## config.mk

```make
export PLATFORM = asap7
export DESIGN_NAME = rs_latch_nand_driver
export DESIGN_NICKNAME = d
export VERILOG_FILES = /design/src/rtl/rs_latch_nand_driver_pkg.sv /design/src/rtl/rs_latch_nand_driver_sync_2ff.sv /design/src/rtl/rs_latch_nand_driver.sv
export SDC_FILE = /design/constraint.sdc
export NUM_CORES = 1
export LEC_CHECK = 0
export ABC_AREA = 1
export BUFFER_PORTS_ARGS = -buffer_cell BUFx3_ASAP7_75t_R
export CORE_MARGIN = 0.5
export CORE_UTILIZATION = 45
export CORNER = BC
export DETAILED_ROUTE_END_ITERATION = 8
export GPL_ROUTABILITY_DRIVEN = 0
export PLACE_DENSITY = 0.7
export RECOVER_POWER = 50
export SLEW_MARGIN = 10
export SYNTH_ARGS = -nofsm -noshare
export SYNTH_HDL_FRONTEND = slang
export SYNTH_SLANG_ARGS = --single-unit
```

## constraint.sdc

```tcl
# times in ps, capacitances in fF
create_clock -name clk -period 130 [get_ports clk]
set_input_delay 13 -clock clk [delete_from_list [all_inputs] [get_ports clk]]
set_output_delay 13 -clock clk [all_outputs]
set_load 10 [all_outputs]
```

## src/rtl/rs_latch_nand_driver_pkg.sv

```systemverilog
// Shared encodings and sizing helpers for the NAND RS-latch driver.
// Pure declarations: no logic, no latency, no flow control.
package rs_latch_nand_driver_pkg;

  typedef enum logic [1:0] {
    ST_IDLE  = 2'd0,
    ST_PULSE = 2'd1,
    ST_GAP   = 2'd2
  } state_e;

  localparam logic OP_SET = 1'b1;
  localparam logic OP_RST = 1'b0;

  // Counter must hold max(PULSE_W, GAP_W)-1; never narrower than one bit.
  function automatic int cnt_width(input int pulse_w, input int gap_w);
    int m;
    int w;
    m = (pulse_w > gap_w) ? pulse_w : gap_w;
    w = $clog2(m);
    return (w < 1) ? 1 : w;
  endfunction

endpackage

```

## src/rtl/rs_latch_nand_driver_sync_2ff.sv

```systemverilog
// Two-flop synchronizer for a single asynchronous bit, reset to 0.
// Latency 2 clk edges; no flow control.
module sync_2ff (
  input  logic clk,
  input  logic rst_n,
  input  logic d,
  output logic q
);

  logic ff1_q, ff1_d;
  logic ff2_q, ff2_d;

  always_comb begin
    ff1_d = d;
    ff2_d = ff1_q;
  end

  always_ff @(posedge clk or negedge rst_n) begin
    if (!rst_n) begin
      ff1_q <= 1'b0;
      ff2_q <= 1'b0;
    end else begin
      ff1_q <= ff1_d;
      ff2_q <= ff2_d;
    end
  end

  assign q = ff2_q;

endmodule

```

## src/rtl/rs_latch_nand_driver.sv

```systemverilog
// Drives s_n/r_n of a NAND RS latch with timed exclusive pulses, then reads q back.
// One command per PULSE_W+GAP_W+1 cycles; cmd_ready low while a command is in flight.
module rs_latch_nand_driver
  import rs_latch_nand_driver_pkg::*;
#(
  parameter int PULSE_W = 4,
  parameter int GAP_W   = 2
) (
  input  logic clk,
  input  logic rst_n,
  input  logic cmd_valid,
  input  logic cmd_op,
  output logic cmd_ready,
  output logic s_n,
  output logic r_n,
  input  logic q_fb,
  output logic q_now,
  output logic done,
  output logic err
);

  localparam int CW = cnt_width(PULSE_W, GAP_W);
  localparam logic [CW-1:0] PULSE_LOAD = CW'(PULSE_W - 1);
  localparam logic [CW-1:0] GAP_LOAD   = CW'(GAP_W - 1);

  state_e        state_q, state_d;
  logic [CW-1:0] cnt_q, cnt_d;
  logic          target_q, target_d;
  logic          s_n_q, s_n_d;
  logic          r_n_q, r_n_d;
  logic          done_q, done_d;
  logic          err_q, err_d;
  logic          finish;

  sync_2ff u_sync_q (
    .clk   (clk),
    .rst_n (rst_n),
    .d     (q_fb),
    .q     (q_now)
  );

  always_ff @(posedge clk or negedge rst_n) begin
    if (!rst_n) begin
      state_q  <= ST_IDLE;
      cnt_q    <= '0;
      target_q <= OP_RST;
      s_n_q    <= 1'b1;
      r_n_q    <= 1'b1;
      done_q   <= 1'b0;
      err_q    <= 1'b0;
    end else begin
      state_q  <= state_d;
      cnt_q    <= cnt_d;
      target_q <= target_d;
      s_n_q    <= s_n_d;
      r_n_q    <= r_n_d;
      done_q   <= done_d;
      err_q    <= err_d;
    end
  end

  always_comb begin
    state_d  = state_q;
    cnt_d    = cnt_q;
    target_d = target_q;
    finish   = 1'b0;
    case (state_q)
      ST_IDLE: begin
        if (cmd_valid) begin
          target_d = cmd_op;
          cnt_d    = PULSE_LOAD;
          state_d  = ST_PULSE;
        end
      end
      ST_PULSE: begin
        if (cnt_q == '0) begin
          cnt_d   = GAP_LOAD;
          state_d = ST_GAP;
        end else begin
          cnt_d = cnt_q - CW'(1);
        end
      end
      ST_GAP: begin
        if (cnt_q == '0) begin
          state_d = ST_IDLE;
          finish  = 1'b1;
        end else begin
          cnt_d = cnt_q - CW'(1);
        end
      end
      default: begin
        state_d = ST_IDLE;
        cnt_d   = '0;
      end
    endcase
  end

  // Pulse levels come from the next state so they are registered with it;
  // a single pulse condition gates both lines, so they can never both be low.
  always_comb begin
    cmd_ready = (state_q == ST_IDLE);
    s_n_d     = !((state_d == ST_PULSE) && (target_d == OP_SET));
    r_n_d     = !((state_d == ST_PULSE) && (target_d == OP_RST));
    done_d    = finish;
    err_d     = finish && (q_now != target_q);
  end

  assign s_n  = s_n_q;
  assign r_n  = r_n_q;
  assign done = done_q;
  assign err  = err_q;

endmodule

```

==> qor.yml <==
outcome:
  outcome: "finished, violations left"
  violations: "setup timing"
setup_path:
  required_ps: 148
  cp_common_cell: "BUFx3"
  crit_fanout: 3
  cp-start-kind: "flip-flop"
  crit_type: "flip-flop to flip-flop"
  crit_chain: "BUFx3 > INVx3 > NAND2x2 > BUFx3 > NAND2x1 > AOI21x1 > NOR2x2"
  cp-end-kind: "flip-flop"
  max_stage_delay_ps: 50
  critical_path.slowest_cell: "DFFASRHQNx1"
  critPathArrivalTime_ps: 159
drt:
  antenna_left: 0
  vias_per_cell: 4.37
  wl_um: 131
  drt_first_pass_iters: 1
  drt-initial-drc-count: 0
  drc: 0
  wl_per_cell_um: 1.04
  vias: 550
yosys:
  synth.top_cell.area_share: 0.506
  netlist_top_cells_count: "DFFASRHQNx1 (11), INVx1 (10), NAND2x2 (6)"
  syn_area_um2: 8.24
  synthTopCellsByArea: "DFFASRHQNx1 (51%), NAND2x2 (11%), INVx1 (5.3%), NOR2x1 (5.3%), AOI21x1 (4.2%)"
  ys_seq_elements: 11
  yosys_warnings: 1
  async_flop_share: 1.00
  synth-compound-area-share: 0.126
  synth_comb_area_leader: "simple AND/OR/NAND/NOR gates"
  synth.most_common_cell: "DFFASRHQNx1"
  synth_xor_xnor_area_share: 0.0195
  synth_cell_types: 17
  syn_inst: 56
  syn_avg_cell_area_um2: 0.147
  synth.largest_area_cell: "DFFASRHQNx1"
  synthFlopType: "DFFASRHQNx1"
  synth_fa_ha_area_frac: 0.0159
  yosys.area_share.simple: 0.230
  synth.yosys.seq_area_share: 0.506
sta:
  worstMarginPinSlew_ps: 38.2
  hold_viol: 0
  slew_violations: 0
  rsz0062_at_grt: "yes"
  relSlewSlack: 0.881
  fin_crit_sh: 1.09
  finalSetupViolCount: 8
  final.min_clock_period_ps: 142
  clock_skew_ps: 2.10
  max_freq_mhz: 7060
  setup_slack_ps: -11.5
  setup_tns_ps: -53.6
power_and_ir_drop:
  peakVddDrop_v: 0.0165
  p_leak_nw: 6.93
  power_density_nw_per_um2: 71400
floorplanning:
  initial_core_util: 0.483
  dieArea_um2: 27.9
  die_width_um: 5.28
  chipHeight_um: 5.28
  rows: 15
  core_area_um2: 17.1
  io_pins: 11
clock_network:
  insertion_delay_ps: 29
  cts_tree: "built"
  cts_buffers: 3
  cts_root_buffer: "BUFx2"
  clk_pin_slew_ps: 16
  htreeDepth: 1
  cts_buffer_depth: 2
  cts.sinks: 11
finish:
  regArea_um2: 4.17
  multiInputGateArea_um2: 3.34
  drive_above_1_share: 0.521
  areaGrowthSynthToFinish_pct: 51.0
  instances_no_fill: 126
  n_fill_cell: 85
  num_antenna_cells: 0
  nets: 102
placement:
  io_buffers: 10
  placedCellCount: 110
  hpwl_um: 89.9
global_routing:
  grt_use_total: 0.0660
  grt-ovfl-total: 0
  grt_start_max_net_pins: 12
  grt_first_pass_wirelength_um: 222
  grt_pass1_vias: 554
min_path:
  hold_path.class: "input port to flip-flop"
run:
  maxCapViolations: 0
-- routing by layer --
metal | global-route usage | wire length, µm | share of wire | vias up
M4 | 0.0170 | 4 | 0.031 | 8
M3 | 0.130 | 73 | 0.56 | 13
M6 | 0 | 0 | 0 | 0
M1 | - | - | - | 230
M7 | 0 | 0 | 0 | -
M5 | 0.0288 | 4 | 0.031 | 0
M2 | 0.149 | 49 | 0.37 | 299
-- cell families after synthesis --
kind of cell	after synthesis
buf+inv	16
simple gates	17
other cells	1
flops	11
compound gates	9
fa+ha+maj	1
xor+xnor	1
-- report_power, final --
part / switching (W) / internal, W / total (W)
clock: 0.0000430 / 0.0000408 / 0.0000838
combinational: 0.000325 / 0.000255 / 0.000580
sequential: 0.0000422 / 0.000181 / 0.000224
total: 0.000410 / 0.000477 / 0.000887
-- flip-flops by register name (all words and copies together), names as in the netlist --
register / cells
u_sync_q.q: 1
cnt_q: 2
u_sync_q.ff1_q: 1
err: 1
r_n: 1
state_q: 2
s_n: 1
done: 1
target_q: 1
-- final cells by class --
cell class                      count  share of cell area
Tie cell                           11              0.0387
Timing Repair Buffer               26               0.196
Clock buffer                        4              0.0234
Sequential cell                    11               0.335
Tap cell                           30              0.0703
Multi-Input combinational cell     28               0.268
Inverter                           16              0.0680
-- worst paths after layout --
check	slack (ps)	to	depth (start not counted)	from
setup / recovery	-12	cnt_q[1]	7	state_q[1]
hold / removal	2	s_n	3	cmd_op
setup reg to reg	-12	cnt_q[1]	7	state_q[1]
hold reg to reg	31	u_sync_q.q	1	u_sync_q.ff1_q
max in group asynchronous	98	s_n	3	rst_n
min in group asynchronous	6	cnt_q[0]	3	rst_n
-- placed cells by master (no fill, tap or decap) --
cell and instances:
INVx3 1, BUFx3 17, MAJx2 1, OAI21x1 3, AOI21x1 3, BUFx6f 4
NOR2x1 4, AND2x4 1, XNOR2x2 1, OA21x2 1, DFFASRHQNx1 11, NOR2x2 2
NAND2x2 6, AND2x2 1, INVx4 1, TIEHIx1 11, INVx1 9, BUFx2 9
INVx2 5, OAI22x1 1, AO21x1 1, NAND2x1 3
-- critical path, delay by kind of cell (launching register included) --
family                 cells  cell delay [ps]
AOI/OAI and AO/OA          1               13
buffers and inverters      3               41
DFF                        1               50
and+or+nand+nor            3               24
-- what timing repair did --
item / in CTS / in global routing
endpoints found under the setup margin: 8 / 8
setup buffers: 5 / 3
endpoints found under the hold margin: 12 / 0
pin swaps: 7 / 5
gates resized for setup: 7 / 2
hold buffers: 4 / 0
-- per-stage QoR --
stage	hold slack [ps]	power (W)	worst slack, ps	util	cell area, µm²
detailed placement	13.4	0.000681	-10.2	0.633	10.8
floorplan	-12.8	0.000595	-14.3	-	8.70
finish	1.54	0.000887	-11.5	0.729	12.4
global placement	13.2	0.000678	-6.72	0.633	10.8
CTS	1.52	0.000859	-10.0	0.710	12.1
global route	0.301	0.000915	-14.8	0.729	12.4
No activity file was read; power rests on OpenSTA's default activity.
